`src/rtl/lv_adc_pkg.sv`:
```
// Shared types and helpers for the LV ADC readout scheduler.
package lv_adc_pkg;

    typedef enum logic [1:0] {
        IDLE,
        REQ,
        WAIT,
        GAP
    } lv_adc_st_e;

    // Next set mask bit strictly after ptr, wrapping modulo n (n <= 16).
    function automatic int unsigned rr_next(input logic [15:0] mask, input int unsigned ptr,
                                            input int unsigned n);
        logic [3:0] cand;
        logic       found;
        int unsigned idx;
        idx   = ptr;
        found = 1'b0;
        for (int unsigned i = 1; i <= 16; i++) begin
            cand = 4'((ptr + i) % n);
            if (!found && (i <= n) && mask[cand]) begin
                idx   = 32'(cand);
                found = 1'b1;
            end
        end
        return idx;
    endfunction

endpackage

```
`src/rtl/lv_adc_ch_reg.sv`:
```
// Per-channel result register with valid pulse.
// LV_ADC_AVG_EN: rounded running average after the first sample.
module lv_adc_ch_reg #(
    parameter int unsigned DATA_W = 8
) (
    input  logic              i_clk,
    input  logic              i_rst_n,
    input  logic              i_wr,
    input  logic [DATA_W-1:0] i_data,
`ifdef LV_ADC_AVG_EN
    input  logic              i_mask,
`endif
    output logic [DATA_W-1:0] o_data,
    output logic              o_vld
);

    logic [DATA_W-1:0] r_data;
    logic              r_vld;
    logic [DATA_W-1:0] w_data_d;

`ifdef LV_ADC_AVG_EN
    logic            r_seen;
    logic [DATA_W:0] w_sum;

    always_comb begin
        w_sum    = {1'b0, r_data} + {1'b0, i_data} + {{DATA_W{1'b0}}, 1'b1};
        w_data_d = r_seen ? DATA_W'(w_sum >> 1) : i_data;
    end

    // A masked-off channel forgets its history so re-enabling starts raw.
    always_ff @(posedge i_clk or negedge i_rst_n) begin
        if (!i_rst_n) begin
            r_seen <= 1'b0;
        end else if (!i_mask) begin
            r_seen <= 1'b0;
        end else if (i_wr) begin
            r_seen <= 1'b1;
        end
    end
`else
    always_comb begin
        w_data_d = i_data;
    end
`endif

    always_ff @(posedge i_clk or negedge i_rst_n) begin
        if (!i_rst_n) begin
            r_data <= '0;
            r_vld  <= 1'b0;
        end else begin
            r_vld <= i_wr;
            if (i_wr) begin
                r_data <= w_data_d;
            end
        end
    end

    assign o_data = r_data;
    assign o_vld  = r_vld;

endmodule

```
`src/rtl/lv_adc_rdout.sv`:
```
// Round-robin ADC readout scheduler over the LV-HV request/ack link.
// Optional LV_ADC_AVG_EN enables per-channel averaging in lv_adc_ch_reg.
module lv_adc_rdout
    import lv_adc_pkg::*;
#(
    parameter  int unsigned CH_NUM      = 2,
    parameter  int unsigned DATA_W      = 8,
    parameter  int unsigned TIMEOUT_CYC = 255,
    parameter  int unsigned GAP_CYC     = 16,
    localparam int unsigned CH_W        = (CH_NUM > 1) ? $clog2(CH_NUM) : 1
) (
    input  logic                     i_clk,
    input  logic                     i_rst_n,
    input  logic                     i_adc_en,
    input  logic [CH_NUM-1:0]        i_ch_mask,
    output logic                     o_req,
    output logic [CH_W-1:0]          o_req_ch,
    input  logic                     i_ack,
    input  logic [DATA_W-1:0]        i_ack_data,
    input  logic                     i_ack_err,
    output logic [CH_NUM*DATA_W-1:0] o_adc_data,
    output logic [CH_NUM-1:0]        o_adc_vld,
    output logic [CH_NUM-1:0]        o_adc_en,
    output logic                     o_err_timeout,
    output logic                     o_err_link,
    output logic                     o_busy
);

    localparam int unsigned TMO_W = $clog2(TIMEOUT_CYC + 1);
    localparam int unsigned GAP_W = (GAP_CYC > 0) ? $clog2(GAP_CYC + 1) : 1;

    lv_adc_st_e       r_state, w_state_d;
    logic [CH_W-1:0]  r_req_ch, w_req_ch_d;
    logic [CH_W-1:0]  r_ptr, w_ptr_d;
    logic [TMO_W-1:0] r_tmo_cnt, w_tmo_cnt_d;
    logic [GAP_W-1:0] r_gap_cnt, w_gap_cnt_d;
    logic             r_err_tmo, w_err_tmo_d;
    logic             r_err_link, w_err_link_d;
    logic [CH_NUM-1:0] r_adc_en;
    logic [CH_NUM-1:0] w_wr;
    logic [15:0]      w_mask16;
    logic             w_wr_ok;
    logic             w_tmo_last;
    logic             w_gap_last;

    assign w_tmo_last = (r_tmo_cnt == TMO_W'(TIMEOUT_CYC - 1));
    assign w_gap_last = (r_gap_cnt == GAP_W'(GAP_CYC - 1));

    always_comb begin
        w_mask16               = '0;
        w_mask16[CH_NUM-1:0]   = i_ch_mask;
    end

    always_comb begin
        w_state_d    = r_state;
        w_req_ch_d   = r_req_ch;
        w_ptr_d      = r_ptr;
        w_tmo_cnt_d  = r_tmo_cnt;
        w_gap_cnt_d  = r_gap_cnt;
        w_err_tmo_d  = 1'b0;
        w_err_link_d = 1'b0;
        w_wr_ok      = 1'b0;
        case (r_state)
            IDLE: begin
                if (i_adc_en && (|i_ch_mask)) begin
                    w_req_ch_d = CH_W'(rr_next(w_mask16, 32'(r_ptr), CH_NUM));
                    w_state_d  = REQ;
                end
            end
            REQ: begin
                w_tmo_cnt_d = '0;
                w_state_d   = i_adc_en ? WAIT : IDLE;
            end
            WAIT: begin
                // Disable aborts silently; pointer and data stay untouched.
                if (!i_adc_en) begin
                    w_state_d = IDLE;
                end else if (i_ack || w_tmo_last) begin
                    w_ptr_d      = r_req_ch;
                    w_err_link_d = i_ack && i_ack_err;
                    w_err_tmo_d  = !i_ack;
                    w_wr_ok      = i_ack && !i_ack_err;
                    w_gap_cnt_d  = '0;
                    w_state_d    = (GAP_CYC == 0) ? IDLE : GAP;
                end else begin
                    w_tmo_cnt_d = r_tmo_cnt + TMO_W'(1);
                end
            end
            GAP: begin
                if (w_gap_last) begin
                    w_state_d = IDLE;
                end else begin
                    w_gap_cnt_d = r_gap_cnt + GAP_W'(1);
                end
            end
            default: w_state_d = IDLE;
        endcase
    end

    always_ff @(posedge i_clk or negedge i_rst_n) begin
        if (!i_rst_n) begin
            r_state    <= IDLE;
            r_req_ch   <= '0;
            r_ptr      <= CH_W'(CH_NUM - 1);
            r_tmo_cnt  <= '0;
            r_gap_cnt  <= '0;
            r_err_tmo  <= 1'b0;
            r_err_link <= 1'b0;
            r_adc_en   <= '0;
        end else begin
            r_state    <= w_state_d;
            r_req_ch   <= w_req_ch_d;
            r_ptr      <= w_ptr_d;
            r_tmo_cnt  <= w_tmo_cnt_d;
            r_gap_cnt  <= w_gap_cnt_d;
            r_err_tmo  <= w_err_tmo_d;
            r_err_link <= w_err_link_d;
            r_adc_en   <= i_ch_mask & {CH_NUM{i_adc_en}};
        end
    end

    for (genvar k = 0; k < CH_NUM; k++) begin : g_ch
        assign w_wr[k] = w_wr_ok && (r_req_ch == CH_W'(k));

        lv_adc_ch_reg #(
            .DATA_W (DATA_W)
        ) u_ch_reg (
            .i_clk   (i_clk),
            .i_rst_n (i_rst_n),
            .i_wr    (w_wr[k]),
            .i_data  (i_ack_data),
`ifdef LV_ADC_AVG_EN
            .i_mask  (i_ch_mask[k]),
`endif
            .o_data  (o_adc_data[k*DATA_W +: DATA_W]),
            .o_vld   (o_adc_vld[k])
        );
    end

    assign o_req         = (r_state == REQ) || (r_state == WAIT);
    assign o_req_ch      = r_req_ch;
    assign o_busy        = (r_state != IDLE);
    assign o_adc_en      = r_adc_en;
    assign o_err_timeout = r_err_tmo;
    assign o_err_link    = r_err_link;

endmodule
```
`config.mk`:
```
export PLATFORM = asap7
export DESIGN_NAME = lv_adc_rdout
export DESIGN_NICKNAME = d
export VERILOG_FILES = /design/src/rtl/lv_adc_pkg.sv /design/src/rtl/lv_adc_ch_reg.sv /design/src/rtl/lv_adc_rdout.sv
export SDC_FILE = /design/constraint.sdc
export NUM_CORES = 1
export LEC_CHECK = 0
export BUFFER_PORTS_ARGS = -buffer_cell BUFx2_ASAP7_75t_R
export CAP_MARGIN = 20
export CORE_UTILIZATION = 38
export CORNER = TC
export CTS_BUF_LIST = BUFx4_ASAP7_75t_R BUFx8_ASAP7_75t_R
export DETAILED_ROUTE_END_ITERATION = 6
export PLACE_DENSITY = 0.58
export SLEW_MARGIN = 0
export SYNTH_ARGS = -nofsm -noshare
export SYNTH_HDL_FRONTEND = slang
export SYNTH_HIERARCHICAL = 1
export SYNTH_MINIMUM_KEEP_SIZE = 0
export SYNTH_SLANG_ARGS = --single-unit
export TNS_END_PERCENT = 5
```
`constraint.sdc`:
```
# times in ps, capacitances in fF
create_clock -name i_clk -period 233 [get_ports i_clk]
set_clock_uncertainty 5 [all_clocks]
set_input_delay 46.6 -clock i_clk [delete_from_list [all_inputs] [get_ports i_clk]]
set_output_delay 46.6 -clock i_clk [all_outputs]
set_load 2 [all_outputs]
```
`asap7_excerpts/config.mk`:
```
# Some lines of asap7/config.mk
# The design's config.mk overrides what is set with ?=.
export DONT_USE_CELLS          = *x1p*_ASAP7* *xp*_ASAP7*
export DONT_USE_CELLS          += SDF* ICG*
export PLACE_DENSITY ?= 0.60
export MIN_ROUTING_LAYER       ?= M2
export MIN_CLK_ROUTING_LAYER   ?= M4
export MAX_ROUTING_LAYER       ?= M7
```
`asap7_excerpts/tech.lef`:
```
# Some lines of asap7/lef/asap7_tech_1x_201209.lef
LAYER M2
  TYPE ROUTING ;
  DIRECTION HORIZONTAL ;
  WIDTH 0.018 ;
  PITCH 0.045 0.036 ;
END M2
LAYER M3
  TYPE ROUTING ;
  DIRECTION VERTICAL ;
  PITCH 0.036 ;
  WIDTH 0.018 ;
END M3
LAYER M4
  TYPE ROUTING ;
  DIRECTION HORIZONTAL ;
  PITCH 0.048 ;
  WIDTH 0.024 ;
END M4
LAYER M5
  TYPE ROUTING ;
  DIRECTION VERTICAL ;
  PITCH 0.048 ;
  WIDTH 0.024 ;
END M5
LAYER M6
  TYPE ROUTING ;
  DIRECTION HORIZONTAL ;
  PITCH 0.064 ;
  WIDTH 0.032 ;
END M6
LAYER M7
  TYPE ROUTING ;
  DIRECTION VERTICAL ;
  PITCH 0.064 ;
  WIDTH 0.032 ;
  TYPE ROUTING ;
  DIRECTION VERTICAL ;
END M7
# Some lines of asap7/lef/asap7sc7p5t_28_R_1x_220121a.lef
SITE asap7sc7p5t
  CLASS CORE ;
  SIZE 0.054 BY 0.270 ;
END asap7sc7p5t
```
`asap7_excerpts/setRC.tcl`:
```
# Some lines of asap7/setRC.tcl
# Resistance in kohm and capacitance in fF, per um of wire. Final timing uses extracted values instead.
set_layer_rc -layer M2 -resistance 4.62311E-02 -capacitance 1.84542E-01
set_layer_rc -layer M3 -resistance 3.63251E-02 -capacitance 1.53955E-01
set_layer_rc -layer M4 -resistance 2.03083E-02 -capacitance 1.89434E-01
set_layer_rc -layer M5 -resistance 1.93005E-02 -capacitance 1.71593E-01
set_layer_rc -layer M6 -resistance 1.18619E-02 -capacitance 1.76146E-01
set_layer_rc -layer M7 -resistance 1.25311E-02 -capacitance 1.47030E-01
set_wire_rc -signal -resistance 3.23151E-02 -capacitance 1.73323E-01
set_wire_rc -clock -resistance 5.13971E-02 -capacitance 1.44549E-01
```
`asap7_excerpts/cells.lib`:
```
/* Parts of the Liberty data used for synthesis and timing (excerpt, values as in the source). It
   holds, for a selection of cell families, the type with the most instances after synthesis (run
   1). Some cells of the worst setup path after synthesis (run 1) are included. Some of that path's
   arcs have their delay table, with only the index points near the path's slews and loads. Where
   several tables fit an arc's edges, the slowest sets its delay; tables that set no delay on this
   path are left out. Further tables are examples, with their first few index points only. All files
   have the units and conditions of the first. Other cells, attributes and tables are omitted. */
/* asap7/lib/NLDM/asap7sc7p5t_AO_RVT_TT_nldm_211120.lib.gz */
library (asap7sc7p5t_AO_RVT_TT_nldm_211120) {
  delay_model : table_lookup;
  capacitive_load_unit (1,ff);
  leakage_power_unit : "1pW";
  time_unit : "1ps";
  voltage_unit : "1V";
  nom_temperature : 25;
  nom_voltage : 0.7;
  operating_conditions (PVT_0P7V_25C) {
    process : 1;
    temperature : 25;
    voltage : 0.7;
  }
  lu_table_template (delay_template_7x7_x1) {
    variable_1 : input_net_transition;
    variable_2 : total_output_net_capacitance;
  }
  cell (AO21x1_ASAP7_75t_R) {
    area : 0.08748;
    leakage_power () {
      value : 121.333;
    }
    pin (Y) {
      direction : output;
      function : "(A1 * A2) + (B)";
      max_capacitance : 46.08;
    }
    pin (A1) {
      direction : input;
      capacitance : 0.556025;
    }
    pin (A2) {
      direction : input;
      capacitance : 0.57002;
    }
    pin (B) {
      direction : input;
      capacitance : 0.570737;
    }
  }
  cell (AO21x2_ASAP7_75t_R) {
    area : 0.10206;
    pin (Y) {
      direction : output;
      function : "(A1 * A2) + (B)";
      max_capacitance : 92.16;
      timing () {
        related_pin : "B";
        timing_sense : positive_unate;
        timing_type : combinational;
        when : "(!A1 * A2)";
        cell_fall (delay_template_7x7_x1) {
          index_1 ("10, 20");
          index_2 ("1.44, 2.88, 5.76");
          values ( \
            "26.6295, 30.1124, 35.8648", \
            "29.1894, 32.6963, 38.4512" \
          );
        }
      }
    }
    pin (A1) {
      direction : input;
      capacitance : 0.556339;
    }
    pin (A2) {
      direction : input;
      capacitance : 0.5718;
    }
    pin (B) {
      direction : input;
      capacitance : 0.572446;
    }
  }
}
/* asap7/lib/NLDM/asap7sc7p5t_INVBUF_RVT_TT_nldm_220122.lib.gz */
library (asap7sc7p5t_INVBUF_RVT_TT_nldm_211120) {
  lu_table_template (delay_template_7x7_x1) {
    variable_1 : input_net_transition;
    variable_2 : total_output_net_capacitance;
  }
  cell (BUFx12f_ASAP7_75t_R) {
    area : 0.26244;
    pin (Y) {
      direction : output;
      function : "A";
      max_capacitance : 368.64;
      timing () {
        related_pin : "A";
        timing_sense : positive_unate;
        timing_type : combinational;
        cell_rise (delay_template_7x7_x1) {
          index_1 ("10, 20, 40, 80");
          index_2 ("5.76, 11.52");
          values ( \
            "16.961, 19.547", \
            "20.194, 22.7676", \
            "25.062, 27.7024", \
            "31.7529, 34.5034" \
          );
        }
      }
    }
    pin (A) {
      direction : input;
      capacitance : 2.34288;
    }
  }
  cell (INVx1_ASAP7_75t_R) {
    area : 0.04374;
    leakage_power () {
      value : 51.1588;
    }
    pin (Y) {
      direction : output;
      function : "!A";
      max_capacitance : 46.08;
      timing () {
        related_pin : "A";
        timing_sense : negative_unate;
        timing_type : combinational;
        cell_rise (delay_template_7x7_x1) {
          index_1 ("40, 80");
          index_2 ("0.72, 1.44, 2.88");
          values ( \
            "15.6899, 20.6986, 28.2361", \
            "21.0838, 28.1233, 38.7407" \
          );
        }
      }
    }
    pin (A) {
      direction : input;
      capacitance : 0.619928;
    }
  }
}
/* asap7/lib/NLDM/asap7sc7p5t_SEQ_RVT_TT_nldm_220123.lib */
library (asap7sc7p5t_SEQ_RVT_TT_nldm_220123) {
  lu_table_template (delay_template_7x7) {
    variable_1 : input_net_transition;
    variable_2 : total_output_net_capacitance;
  }
  power_lut_template (passive_power_template_7x1) {
    variable_1 : input_transition_time;
  }
  cell (DFFASRHQNx1_ASAP7_75t_R) {
    area : 0.37908;
    leakage_power () {
      value : 288.555;
    }
    pin (QN) {
      direction : output;
      function : "IQN";
      max_capacitance : 46.08;
      timing () {
        related_pin : "CLK";
        timing_sense : non_unate;
        timing_type : rising_edge;
        cell_fall (delay_template_7x7) {
          index_1 ("5, 10");
          index_2 ("2.88, 5.76");
          values ( \
            "67.2161, 80.6453", \
            "68.9454, 82.3745" \
          );
        }
      }
    }
    pin (CLK) {
      direction : input;
      capacitance : 0.462899;
      internal_power () {
        when : "(!D * !RESETN * !SETN * !QN)";
        rise_power (passive_power_template_7x1) {
          index_1 ("5, 10, 20");
          values ( \
            "0.267014, 0.264108, 0.259228" \
          );
        }
      }
    }
    pin (D) {
      direction : input;
      capacitance : 0.561679;
    }
    pin (RESETN) {
      direction : input;
      capacitance : 0.73979;
    }
    pin (SETN) {
      direction : input;
      capacitance : 1.07945;
    }
    ff (IQN,IQNN) {
      clear : "!SETN";
      clocked_on : "CLK";
      next_state : "!D";
      preset : "!RESETN";
    }
  }
}
/* asap7/lib/NLDM/asap7sc7p5t_SIMPLE_RVT_TT_nldm_211120.lib.gz */
library (asap7sc7p5t_SIMPLE_RVT_TT_nldm_211120) {
  lu_table_template (delay_template_7x7_x1) {
    variable_1 : input_net_transition;
    variable_2 : total_output_net_capacitance;
  }
  cell (AND3x1_ASAP7_75t_R) {
    area : 0.08748;
    pin (Y) {
      direction : output;
      function : "(A * B * C)";
      max_capacitance : 46.08;
      timing () {
        related_pin : "C";
        timing_sense : positive_unate;
        timing_type : combinational;
        cell_rise (delay_template_7x7_x1) {
          index_1 ("20, 40, 80");
          index_2 ("2.88, 5.76");
          values ( \
            "36.2138, 48.0218", \
            "39.3041, 51.1692", \
            "43.9505, 56.0574" \
          );
        }
      }
    }
    pin (A) {
      direction : input;
      capacitance : 0.589755;
    }
    pin (B) {
      direction : input;
      capacitance : 0.553015;
    }
    pin (C) {
      direction : input;
      capacitance : 0.55229;
    }
  }
  cell (AND4x1_ASAP7_75t_R) {
    area : 0.10206;
    pin (Y) {
      direction : output;
      function : "(A * B * C * D)";
      max_capacitance : 46.08;
      timing () {
        related_pin : "D";
        timing_sense : positive_unate;
        timing_type : combinational;
        cell_rise (delay_template_7x7_x1) {
          index_1 ("40, 80");
          index_2 ("2.88, 5.76");
          values ( \
            "45.865, 58.1706", \
            "50.0161, 62.5208" \
          );
        }
      }
    }
    pin (A) {
      direction : input;
      capacitance : 0.59462;
    }
    pin (B) {
      direction : input;
      capacitance : 0.552521;
    }
    pin (C) {
      direction : input;
      capacitance : 0.549304;
    }
    pin (D) {
      direction : input;
      capacitance : 0.567779;
    }
  }
  cell (NOR2x2_ASAP7_75t_R) {
    area : 0.1458;
    pin (Y) {
      direction : output;
      function : "(!A * !B)";
      max_capacitance : 92.16;
      timing () {
        related_pin : "B";
        timing_sense : negative_unate;
        timing_type : combinational;
        cell_fall (delay_template_7x7_x1) {
          index_1 ("5, 10, 20, 40");
          index_2 ("1.44, 2.88");
          values ( \
            "7.57852, 10.0167", \
            "9.17407, 11.6296", \
            "11.8038, 14.945", \
            "15.4181, 19.7415" \
          );
        }
      }
    }
    pin (A) {
      direction : input;
      capacitance : 1.93079;
    }
    pin (B) {
      direction : input;
      capacitance : 2.05083;
    }
  }
}
```
Yosys cells after proc, flatten, opt, wreduce, memory -nomap -nowiden
Index checks and enable logic that the tools add are counted.

Logic and storage cells: 84. Input bits: 15. Register bits: 39.

Equality and inequality tests: 12. Bitwise operators: 2. Reductions and logical operators: 21. Add/subtract/negate cells: 4. Mux-type cells: 31. Magnitude comparators: 2.

Operators with widths (number): 2-to-1 mux 1 bit (18); 2-to-1 mux 8 bit (2); case mux 8 bit (2 select lines) (1); 2-to-1 mux 5 bit (3); inequality test 2 bit, second input constant (6); less-than comparator 1 x 5 -> 1 bit, second input constant (2); 2-to-1 mux 2 bit (5); case mux 5 bit (2 select lines) (1); AND reduction 3 bit (3); adder 8 x 1 -> 8 bit, second input constant (1); equality test 8 bit, second input constant (1); case mux 2 bit (4 select lines) (1); logical AND 1 bit (6); nonzero test 2 bit (3); adder 5 x 1 -> 5 bit, second input constant (1); equality test 5 x 4 -> 1 bit, second input constant (1); equality test 2 bit, second input constant (2); AND reduction 4 bit (1); zero test 1 bit (3); inequality test 3 bit, second input constant (1); adder 1 bit, second input constant (2); bitwise AND 2 bit (1); equality test 2 x 1 -> 1 bit, second input constant (1); zero test 2 bit (1); 4 further kinds (5).

Longest topological paths before layout
Gate-level depths: netlist (run 1).

Depth in word-level cells: 9. Mapped depth: 7. Mapped depth without buffers: 5.

By module
The synthesis (run 1) kept the hierarchy.

By module, submodules not included: lv_adc_rdout (cells an instance 129, instances 1, area each 17.292 um^2, sequential area each 7.961 um^2); lv_adc_ch_reg (cells an instance 38, instances 2, area each 5.905 um^2, sequential area each 3.412 um^2).

Worst setup path after synthesis (run 1)
No wires, ideal clock.

Kind: register to register. From: register r_state[1]. To: register g_ch[0].u_ch_reg.r_data[4]. Arrival: 253.6 ps. Path buffers: 2. Stages on the path, launching flop included: 8. Slack: -34.0 ps. Library setup time: 8.4 ps. Cell sequence: DFFASRHQNx1 > INVx1 > AND3x1 > AND4x1 > BUFx12f > BUFx12f > NOR2x2 > AO21x2.

Longest elaborated chain between the ends: 3.

RTL lines: from (decl) (line lv_adc_rdout.sv:32) `lv_adc_st_e r_state, w_state_d;`; from (signal assigned) (line lv_adc_rdout.sv:111) `r_state <= w_state_d;`; equality test 2 bit (line lv_adc_rdout.sv:63) `case (r_state)`; 2-to-1 mux 1 bit (line lv_adc_rdout.sv:63); logical AND 1 bit (line lv_adc_rdout.sv:123) `assign w_wr[k] = w_wr_ok && (r_req_ch == CH_W'(k));`; named net w_wr[0] (line lv_adc_rdout.sv:40) `logic [CH_NUM-1:0] w_wr;`; to (signal assigned) (line lv_adc_ch_reg.sv:53) `r_data <= w_data_d;`; to (decl) (line lv_adc_ch_reg.sv:17) `logic [DATA_W-1:0] r_data;`.

The timed path passes the listed nets, and every way through them passes these cells. A chain may end at the register's enable or synchronous reset.

Worst setup path in the final report (run 1)
From: register r_state[0]. To: output o_req.

Longest elaborated chain between the ends: 2. Elaborated cells on any way between the ends: 3.

RTL lines: equality test 2 x 1 -> 1 bit / equality test 2 bit (equally long branches) (line lv_adc_rdout.sv:140) `assign o_req = (r_state == REQ) || (r_state == WAIT);`; logical OR 1 bit (*) (line lv_adc_rdout.sv:140); to (decl) (line lv_adc_rdout.sv:16) `output logic o_req,`.

Every way passes the cells marked *; elsewhere a longest branch is shown, timed or not.

Use of the excerpt's cells after synthesis (run 1)
Instances and area: INVx1 (number 44, area 1.925 um^2); DFFASRHQNx1 (number 39, area 14.784 um^2); AO21x1 (number 23, area 2.012 um^2); AND3x1 (number 10, area 0.875 um^2); BUFx12f (number 4, area 1.050 um^2); AND4x1 (number 3, area 0.306 um^2); AO21x2 (number 3, area 0.306 um^2); NOR2x2 (number 2, area 0.292 um^2); types not in the excerpt (21) (number 77, area 7.552 um^2); all cells (number 205, area 29.102 um^2).

Cell delays on the worst setup path before layout (run 1)
No wires, ideal clock.

Kind: register to register. Launch clock arrival: 0.0 ps.

Arc by arc: DFFASRHQNx1 (pins CLK -> QN, edges rise -> fall, slew at the input 0.0 ps, load 3.77 fF, arc delay 69.7 ps); INVx1 (pins A -> Y, edges fall -> rise, slew at the input 43.8 ps, load 1.08 fF, arc delay 18.8 ps); AND3x1 (pins C -> Y, edges rise -> rise, slew at the input 21.2 ps, load 4.33 fF, arc delay 42.3 ps); AND4x1 (pins D -> Y, edges rise -> rise, slew at the input 43.6 ps, load 2.90 fF, arc delay 46.3 ps); BUFx12f (pins A -> Y, edges rise -> rise, slew at the input 33.5 ps, load 8.45 fF, arc delay 24.7 ps); BUFx12f (pins A -> Y, edges rise -> rise, slew at the input 12.2 ps, load 7.48 fF, arc delay 18.5 ps); NOR2x2 (pins B -> Y, edges rise -> fall, slew at the input 10.8 ps, load 0.57 fF, arc delay 7.9 ps); AO21x2 (pins B -> Y, edges fall -> fall, slew at the input 13.8 ps, load 0.56 fF, arc delay 25.5 ps).

Arrival: 253.6 ps. Required time: 219.6 ps. Slack: -34.0 ps.

==> results of run 1 <==
-- cell families (layout without fill, tap and decap cells) --
kind of cell    count (synthesis)  count (layout)  share of synthesized area (%)
simple gates                   67              67                           21.4
compound gates                 45              45                           15.9
other cells                     3              39                          0.451
buf+inv                        51             130                           11.4
flops                          39              39                           50.8
-- state kept, by name, summed over array words and instances (netlist names), 2 cells and up --
| signal | cells |
|---|---|
| r_state | 2 |
| g_ch.u_ch_reg/o_data | 16 |
| r_gap_cnt | 5 |
| o_adc_en | 2 |
| g_ch.u_ch_reg/o_vld | 2 |
| r_tmo_cnt | 8 |
-- area by class of cell --
class,count,area share [%]
multi-input combinational,112,28.9
tap,64,4.79
sequential,39,37.9
timing repair buffer,77,17.0
inverter,45,5.12
clock buffer,6,1.57
tie,39,4.37
clock inverter,2,0.374
-- Yosys cell counts --
library cell,n,share of area (%)
AND2x2,6,1.8
AND3x1,10,3.0
AND3x2,3,1.1
AND4x1,3,1.1
AND5x1,1,0.40
AO21x1,23,6.9
AO21x2,3,1.1
AO22x2,1,0.50
AO31x2,1,0.80
AO32x1,2,0.80
AOI21x1,3,1.2
AOI22x1,1,0.50
BUFx12f,4,3.6
BUFx6f,2,1.0
DFFASRHQNx1,39,51
INVx1,44,6.6
INVx2,1,0.20
NAND2x1,8,2.4
NOR2x1,18,5.4
NOR2x2,2,1.0
NOR3x1,1,0.55
OA211x2,1,0.40
OA21x2,6,2.1
OAI21x1,4,1.6
OR2x2,4,1.2
OR3x1,6,1.8
OR3x2,1,0.35
OR4x1,4,1.4
TIEHIx1,3,0.45
-- worst max-delay path, delay by kind of cell, from the launching register on --
family,cells,cell delay [ps]
flip-flops,1,66
AND/OR/NAND/NOR,2,46
buffers and inverters,2,46
-- power groups by stage --
stage | Clock (mW) | Combinational, mW | Sequential (mW)
floorplan | 0 | 0.267 | 0.326
global placement | 0 | 0.392 | 0.320
detailed placement | 0 | 0.393 | 0.321
CTS | 0.119 | 0.427 | 0.314
global route | 0.123 | 0.454 | 0.318
finish | 0.116 | 0.432 | 0.313
-- worst max path at each step --
stage,end,cells past startpoint
6_report,o_req,4
3_3_place_gp,r_tmo_cnt[4],5
4_1_cts,o_req,4
5_1_grt,o_req,4
2_1_floorplan,g_ch[1].u_ch_reg/o_data[4],7
3_5_place_dp,r_tmo_cnt[4],5
-- layer usage --
metal / routed length (µm) / global-route usage (%)
M7: 0 / 0
M6: 0 / 0
M5: 18 / 1.86
M4: 45 / 2.30
M3: 259 / 12.2
M2: 210 / 12.9
-- layout by cell type, fill, tap and decap left out, types with 4 or more instances in the layout --
cell type	count
NAND2x1	7
BUFx3	33
TIEHIx1	39
OAI21x1	4
BUFx4	6
OR4x1	4
OR2x2	4
AND3x1	9
OR3x1	6
AND2x2	4
OA21x2	6
AO21x2	5
BUFx2	40
INVx1	43
AO21x1	21
NOR2x1	17
DFFASRHQNx1	39
-- what timing repair did --
item	4_1_cts	5_1_grt
pin swaps	10	3
endpoints found under the hold margin	18	0
setup endpoints to repair	29	34
resized for setup	7	4
hold buffers	2	0
setup buffers	6	0
==> flow_summary_export.csv, run 1 <==
group,metric,value,unit
run_status,status,"finished, violations left",
run_status,violations,"setup timing",
timing,hold_slack,4.33,ps
cells_and_area,finalNonFillerCells,384,
critical_path,start_kind,"flop",
clock_network,cts_tree,"done",
critical_path,path_cells,"BUFx3 -> AND2x4 -> OR2x2 -> BUFx6f",
clock_network,cts.path.max_buffers,2,
timing,max_freq,3.77,GHz
clock_network,clock_sinks,39,
timing,slew_headroom,71.9,%
route,drt-total-wl,534,µm
placed_design,post-dp-hpwl,406,µm
floorplan,dieArea,116,µm²
synth,ys_ff_latch,39,
synth,syn_area,29.1,µm²
critical_path,crit_arrival,214,ps
floorplan,dieWidth,10.8,µm
timing,worstMarginPinSlew,90.0,ps
cells_and_area,antenna_cells,0,
synth,synthCells,205,
timing,setup_tns,-324,ps
critical_path,critPathKind,"reg2out",
power_and_ir_drop,peakVddDrop,4.17,mV
synth,yosysSeqAreaShare,50.8,%
synth,yosysUniqueCellTypes,29,
floorplan,die_height,10.8,µm
placed_design,port_buffers,39,
placed_design,dp_cells,368,
placed_design,gp_congestion,0.503,
power_and_ir_drop,seqPwrFrac,36.3,%
power_and_ir_drop,intPower,0.543,mW
timing,setup_viol,26,
route,ant_nets,0,
route,dr.pass1.iters,2,
power_and_ir_drop,leakage,30.2,nW
floorplan,rows,32,
floorplan,start_util,38.7,%
timing,min_period,265,ps
critical_path,r2r_cells,6,
critical_path,cp-end-kind,"primary output",
global_route,grt_pass1_vias,2026,
clock_network,clk_latency,56,ps
power_and_ir_drop,p_clk_share,13.5,%
power_and_ir_drop,finalPower,0.861,mW
global_route,grt_use_total,5.99,%
critical_path,slowest_delay,66,ps
critical_path,r2r-end,"r_tmo_cnt[5]",
cells_and_area,drive_above_1_share,38.1,%
power_and_ir_drop,p_sw,0.318,mW
worst_hold_path,min_path_cells,2,
cells_and_area,multi_input_area,11.3,µm²
cells_and_area,regArea,14.8,µm²
global_route,grt-ovfl-total,0,
power_and_ir_drop,combPwrFrac,50.1,%
worst_hold_path,whs_endpoint,"g_ch[0].u_ch_reg/o_data[7]",
cells_and_area,syn_to_final_growth,34.0,%
cells_and_area,nets,334,
global_route,grt_pass1_wl,889,µm
global_route,grt_max_degree,22,
timing,rsz0062_at_grt,"yes",
critical_path,worst-r2r-setup-slack,-24,ps
clock_network,cts.htree.levels,2,
clock_network,path_clk_slew,24,ps
floorplan,ioPinCount,40,
timing,fin_crit_sh,114,%
critical_path,startpoint,"r_state[0]",
floorplan,core_area,75.1,µm²
clock_network,cts_buffers,5,
synth,yosysWarnings,34,
synth,syn-mean-instance-area,0.142,µm²
cells_and_area,nFillCells,412,
route,wl_per_cell,1.39,µm
route,route.detailed.drc,0,
cells_and_area,final_util,51.9,%
placed_design,place_area,37.0,µm²
clock_network,cts-root-buf,"BUFx4",
cells_and_area,final_area,39.0,µm²
timing,setup_slack,-32.3,ps
timing,final_hold_viol_count,0,
power_and_ir_drop,p_sw_share,36.9,%
run,maxCapViolations,0,
power_and_ir_drop,p_per_area,22100,nW/µm²
worst_hold_path,hp-class,"in2reg",
route,vias,2057,
placed_design,dp_slack,-25.9,ps
route,vias_per_cell,5.36,
critical_path,crit_path_top_delay_cell,"DFFASRHQNx1",
route,first_iter_violations,50,
timing,slew_violations,0,
worst_hold_path,hold_start,"i_ack_data[7]",
critical_path,r2r-start,"r_state[1]",
critical_path,critical_path_required,181,ps
critical_path,cp_max_fo,4,
No activity file was read; power rests on OpenSTA's default activity.
==> run 2: changes to the inputs <==
- CORE_UTILIZATION: 38 -> 35
- HOLD_SLACK_MARGIN: unset -> 10.0
- PLACE_DENSITY: 0.58 -> 0.54
==> run 2 against run 1 <==
  * The flow still finishes with violations (setup timing)
  * Via count grew 1.0%
  * Maximum frequency shrank 1.8%
  * Worst setup slack lost 4.9 ps
  * First-iteration DRC count shrank 24%
  * Total power grew 0.40%
  * Sequential power is essentially flat
  * Register-to-register slack is essentially flat
  * Critical path type unchanged
  * Largest cell class unchanged
==> flow_summary_export.csv, run 2 (synthesis results as in run 1) <==
group,metric,value,unit
power_and_ir_drop,p_clk_share,14.1,%
global_route,grt_pass1_wl,908,µm
route,drt-total-wl,536,µm
critical_path,worst-r2r-setup-slack,-24,ps
worst_hold_path,hp-class,"in2async",
placed_design,dp_cells,369,
route,wl_m2,219,µm
critical_path,crit_arrival,219,ps
floorplan,rows,33,
timing,final_hold_viol_count,0,
power_and_ir_drop,peakVddDrop,5.13,mV
critical_path,cp_max_fo,4,
route,ant_nets,0,
critical_path,cp-end-kind,"primary output",
route,first_iter_violations,38,
power_and_ir_drop,p_sw,0.315,mW
power_and_ir_drop,leakage,30.4,nW
cells_and_area,syn_to_final_growth,35.9,%
floorplan,die_height,11.1,µm
cells_and_area,multi_input_area,11.3,µm²
cells_and_area,nets,340,
cells_and_area,regArea,14.8,µm²
placed_design,port_buffers,39,
route,dr_wl_m4,53,µm
route,vias,2078,
run_status,status,"finished, violations left",
power_and_ir_drop,combPwrFrac,49.8,%
critical_path,r2r_cells,6,
power_and_ir_drop,intPower,0.550,mW
clock_network,cts-root-buf,"BUFx4",
run_status,violations,"setup timing",
timing,fin_crit_sh,116,%
floorplan,ioPinCount,40,
floorplan,start_util,36.0,%
route,vias_per_cell,5.30,
global_route,grt_max_degree,21,
run,maxCapViolations,0,
placed_design,post-dp-hpwl,412,µm
floorplan,dieWidth,11.1,µm
timing,min_period,270,ps
floorplan,core_area,80.8,µm²
clock_network,cts.path.max_buffers,2,
timing,max_freq,3.70,GHz
cells_and_area,final_util,48.9,%
clock_network,clock_sinks,39,
cells_and_area,most-common-layout-cells,"BUFx2 (49), INVx1 (41), DFFASRHQNx1 (39), TIEHIx1 (39), BUFx3 (30)",
clock_network,cts_buffers,5,
critical_path,start_kind,"flop",
placed_design,gp_congestion,0.509,
power_and_ir_drop,p_per_area,21900,nW/µm²
cells_and_area,layout_commonest_cell,"BUFx2",
timing,slew_violations,0,
cells_and_area,largest_reg_flops,16,
timing,rsz0062_at_grt,"yes",
critical_path,critical_path_required,181,ps
route,dr_wl_m3,247,µm
global_route,grt_pass1_vias,1997,
critical_path,r2r-start,"r_state[1]",
power_and_ir_drop,finalPower,0.865,mW
clock_network,cts_tree,"done",
cells_and_area,antenna_cells,0,
global_route,grt-ovfl-total,0,
clock_network,clk_latency,56,ps
route,dr.pass1.iters,2,
clock_network,path_clk_slew,24,ps
power_and_ir_drop,seqPwrFrac,36.2,%
critical_path,startpoint,"r_state[1]",
route,route.detailed.drc,0,
timing,setup_slack,-37.2,ps
clock_network,cts.htree.levels,2,
timing,slew_headroom,69.2,%
route,wl_per_cell,1.37,µm
cells_and_area,finalNonFillerCells,392,
timing,setup_viol,22,
critical_path,critPathKind,"reg2out",
cells_and_area,drive_above_1_share,39.9,%
global_route,grt_use_total,5.65,%
timing,worstMarginPinSlew,98.6,ps
floorplan,dieArea,124,µm²
cells_and_area,nFillCells,462,
power_and_ir_drop,p_sw_share,36.4,%
-- run 2: final timing paths --
check,to
max in group asynchronous,o_err_link
worst max-delay path,o_req
worst min-delay path,g_ch[1].u_ch_reg/o_data[4]
worst min register to register,r_ptr
worst max register to register,g_ch[0].u_ch_reg/o_data[6]
min in group i_clk,o_err_link
-- run 2: area by class of cell --
class                   count  area share (%)
multi-input cells         112            28.5
flip-flops and latches     39            37.4
clock buffers               6            1.73
tie cells                  39            4.31
repair buffers             83            17.7
clock inverters             2           0.332
inverters                  45            5.13
well taps                  66            4.87
-- run 2: repair_timing --
item	4_1_cts	5_1_grt
gates resized for setup	8	5
setup buffers	3	1
endpoints found under the setup margin	28	33
endpoints found under the hold margin	34	0
hold buffers	11	0
pin swaps	5	6
-- run 2: power groups by stage --
stage / clock network (mW) / logic, mW / registers [mW]
after CTS: 0.126 / 0.430 / 0.314
after global routing: 0.131 / 0.454 / 0.318
after global placement: 0 / 0.399 / 0.318
after floorplan: 0 / 0.267 / 0.326
final: 0.122 / 0.430 / 0.313
after detailed placement: 0 / 0.399 / 0.319
-- run 2: worst max-delay path: stages (launching register included) --
cell and delay [ps]:
DFFASRHQNx1 72, BUFx3 28, AND2x4 18, OR2x2 25, BUFx6f 18
-- run 2: routing by layer --
| metal | part of all wire (%) | global-route usage [%] | vias up |
|---|---|---|---|
| M1 | - | - | 852 |
| M2 | 41 | 12.9 | 1119 |
| M3 | 46 | 10.9 | 91 |
| M4 | 9.9 | 2.25 | 16 |
| M5 | 2.8 | 1.73 | 0 |
| M6 | 0 | 0 | 0 |
| M7 | 0 | 0 | - |
-- run 2: stage by stage --
stage,cell area [µm²],setup TNS (ps),hold WS (ps),setup WS (ps)
4_1_cts,39.2,-430,11.3,-39.1
3_3_place_gp,37.0,-106,53.3,-22.6
2_1_floorplan,30.8,-383,14.9,-21.8
5_1_grt,39.5,-569,11.8,-43.6
3_5_place_dp,37.0,-118,53.3,-23.6
6_report,39.5,-426,11.0,-37.2
==> run 3: changes to the inputs <==
- CELL_PAD_IN_SITES_DETAIL_PLACEMENT: unset -> 1
- CELL_PAD_IN_SITES_GLOBAL_PLACEMENT: unset -> 2
- PLACE_DENSITY: 0.54 -> 0.76
==> run 3 against run 2 <==
  * The run still ends with setup timing unresolved
  * Combinational power increased by 2%
  * Critical path depth did not move
  * Via count grew 4.1%
  * Final area increased by 0.77%
  * Clock-buffer cell count is 1 lower
  * Sequential share of layout area decreased by 0.29 points
  * Worst hold slack gained 1.2 ps
  * Critical endpoint unchanged
==> flow_summary_export.csv, run 3 (synthesis results as in run 1) <==
group,metric,value,unit
timing,slew_headroom,82.1,%
cells_and_area,drive_above_1_share,40.0,%
clock_network,cts_tree,"done",
power_and_ir_drop,combPwrFrac,50.4,%
clock_network,cts.path.max_buffers,2,
cells_and_area,antenna_cells,0,
critical_path,start_kind,"flop",
route,first_iter_violations,24,
floorplan,start_util,36.0,%
timing,setup_viol,31,
critical_path,r2r-end,"g_ch[1].u_ch_reg/o_data[6]",
cells_and_area,nets,344,
critical_path,cp-end-kind,"primary output",
route,vias,2164,
critical_path,path_cells,"BUFx3 -> AND2x4 -> OR2x2 -> BUFx6f",
route,ant_nets,0,
floorplan,dieArea,124,µm²
cells_and_area,largest_reg_flops,16,
route,vias_per_cell,5.46,
route,wl_per_cell,1.58,µm
clock_network,cts.htree.levels,2,
clock_network,path_clk_slew,27,ps
critical_path,crit_arrival,216,ps
cells_and_area,syn_to_final_growth,36.9,%
global_route,grt_pass1_vias,2087,
timing,fin_crit_sh,115,%
timing,hold_slack,12.2,ps
timing,rsz0062_at_grt,"yes",
floorplan,dieWidth,11.1,µm
floorplan,core_area,80.8,µm²
power_and_ir_drop,p_sw_share,37.7,%
cells_and_area,final_util,49.3,%
critical_path,critPathKind,"reg2out",
timing,slew_violations,0,
run,maxCapViolations,0,
power_and_ir_drop,leakage,31.0,nW
critical_path,worst-r2r-setup-slack,-27,ps
timing,final_hold_viol_count,0,
placed_design,port_buffers,39,
floorplan,rows,33,
critical_path,slowest_delay,68,ps
critical_path,critical_path_required,181,ps
critical_path,r2r-start,"r_state[0]",
placed_design,post-dp-hpwl,459,µm
clock_network,clk_latency,57,ps
placed_design,gp_congestion,0.502,
placed_design,dp_slack,-35.8,ps
global_route,grt-ovfl-total,0,
timing,max_freq,3.73,GHz
worst_hold_path,hp-class,"in2async",
floorplan,ioPinCount,40,
cells_and_area,most-common-layout-cells,"BUFx2 (49), INVx1 (43), DFFASRHQNx1 (39), TIEHIx1 (39), BUFx3 (33)",
cells_and_area,nFillCells,584,
cells_and_area,final_area,39.8,µm²
critical_path,cp_max_fo,3,
timing,min_period,268,ps
critical_path,r2r_cells,6,
placed_design,place_area,37.0,µm²
power_and_ir_drop,p_clk_share,13.4,%
cells_and_area,layout_commonest_cell,"BUFx2",
timing,worstMarginPinSlew,57.4,ps
power_and_ir_drop,seqPwrFrac,36.2,%
route,route.detailed.drc,0,
floorplan,die_height,11.1,µm
clock_network,cts_buffers,5,
critical_path,crit_path_top_delay_cell,"DFFASRHQNx1",
global_route,grt_pass1_wl,1.01,mm
power_and_ir_drop,finalPower,0.872,mW
clock_network,clock_sinks,39,
power_and_ir_drop,intPower,0.543,mW
run_status,status,"finished, violations left",
global_route,grt_use_total,6.38,%
power_and_ir_drop,p_per_area,21900,nW/µm²
timing,setup_slack,-35.0,ps
route,drt-total-wl,625,µm
global_route,grt_max_degree,28,
power_and_ir_drop,p_sw,0.329,mW
power_and_ir_drop,peakVddDrop,4.31,mV
clock_network,cts-root-buf,"BUFx4",
route,dr.pass1.iters,2,
run_status,violations,"setup timing",
run 3: cell types whose count changed in the layout (fill, tap and decap cells not counted), sizes merged:
cell / previous run / this run
BUF: 89 / 92
INV: 47 / 48
run 3: final cells by class:
type	count	area [µm²]	area share, %
Multi-Input combinational cell	112	11.3	28.3
Inverter	45	2.00	5.01
Sequential cell	39	14.8	37.1
Tap cell	66	1.92	4.83
Tie cell	39	1.71	4.28
Clock inverter	3	0.233	0.585
Timing Repair Buffer	87	7.42	18.6
Clock buffer	5	0.510	1.28
run 3: worst max path at each step:
stage	slack, ps	depth (start not counted)	startpoint	to
6_report	-35	4	r_state[1]	o_req
5_1_grt	-41	4	r_state[1]	o_req
4_1_cts	-35	4	r_state[1]	o_req
3_5_place_dp	-36	5	r_state[0]	r_tmo_cnt[6]
3_3_place_gp	-27	5	r_state[0]	r_tmo_cnt[6]
2_1_floorplan	-22	7	r_state[1]	g_ch[1].u_ch_reg/o_data[4]
run 3: timing repair:
| action | 4_1_cts | 5_1_grt |
|---|---|---|
| endpoints found under the setup margin | 25 | 37 |
| pin swaps | 9 | 2 |
| hold buffers | 12 | 0 |
| setup buffers | 6 | 0 |
| gates resized for setup | 13 | 1 |
| endpoints found under the hold margin | 29 | 0 |
run 3: critical path: cells and delay by family, from the launching register on:
kind / cells / cell delay, ps
buffers and inverters: 2 / 46
flip-flops: 1 / 68
AND/OR/NAND/NOR: 2 / 44
run 3: stage by stage:
step                      cells  setup TNS, ps
after floorplan             241           -383
after global placement      370           -171
after detailed placement    370           -242
after CTS                   396           -469
after global routing        396           -715
final                       396           -516
run 3: power groups by stage:
| stage | combinational (mW) | clock (mW) | sequential (mW) |
|---|---|---|---|
| 2_1_floorplan | 0.267 | 0 | 0.326 |
| 3_3_place_gp | 0.392 | 0 | 0.322 |
| 3_5_place_dp | 0.394 | 0 | 0.324 |
| 4_1_cts | 0.444 | 0.119 | 0.316 |
| 5_1_grt | 0.463 | 0.124 | 0.320 |
| 6_report | 0.439 | 0.117 | 0.316 |
run 3: routing by layer:
layer | up-vias | GRT usage [%] | wire, µm
M1 | 860 | - | -
M2 | 1196 | 13.8 | 244
M3 | 89 | 13.7 | 318
M4 | 19 | 2.16 | 47
M5 | 0 | 1.32 | 14
M6 | 0 | 0 | 0
M7 | - | 0 | 0
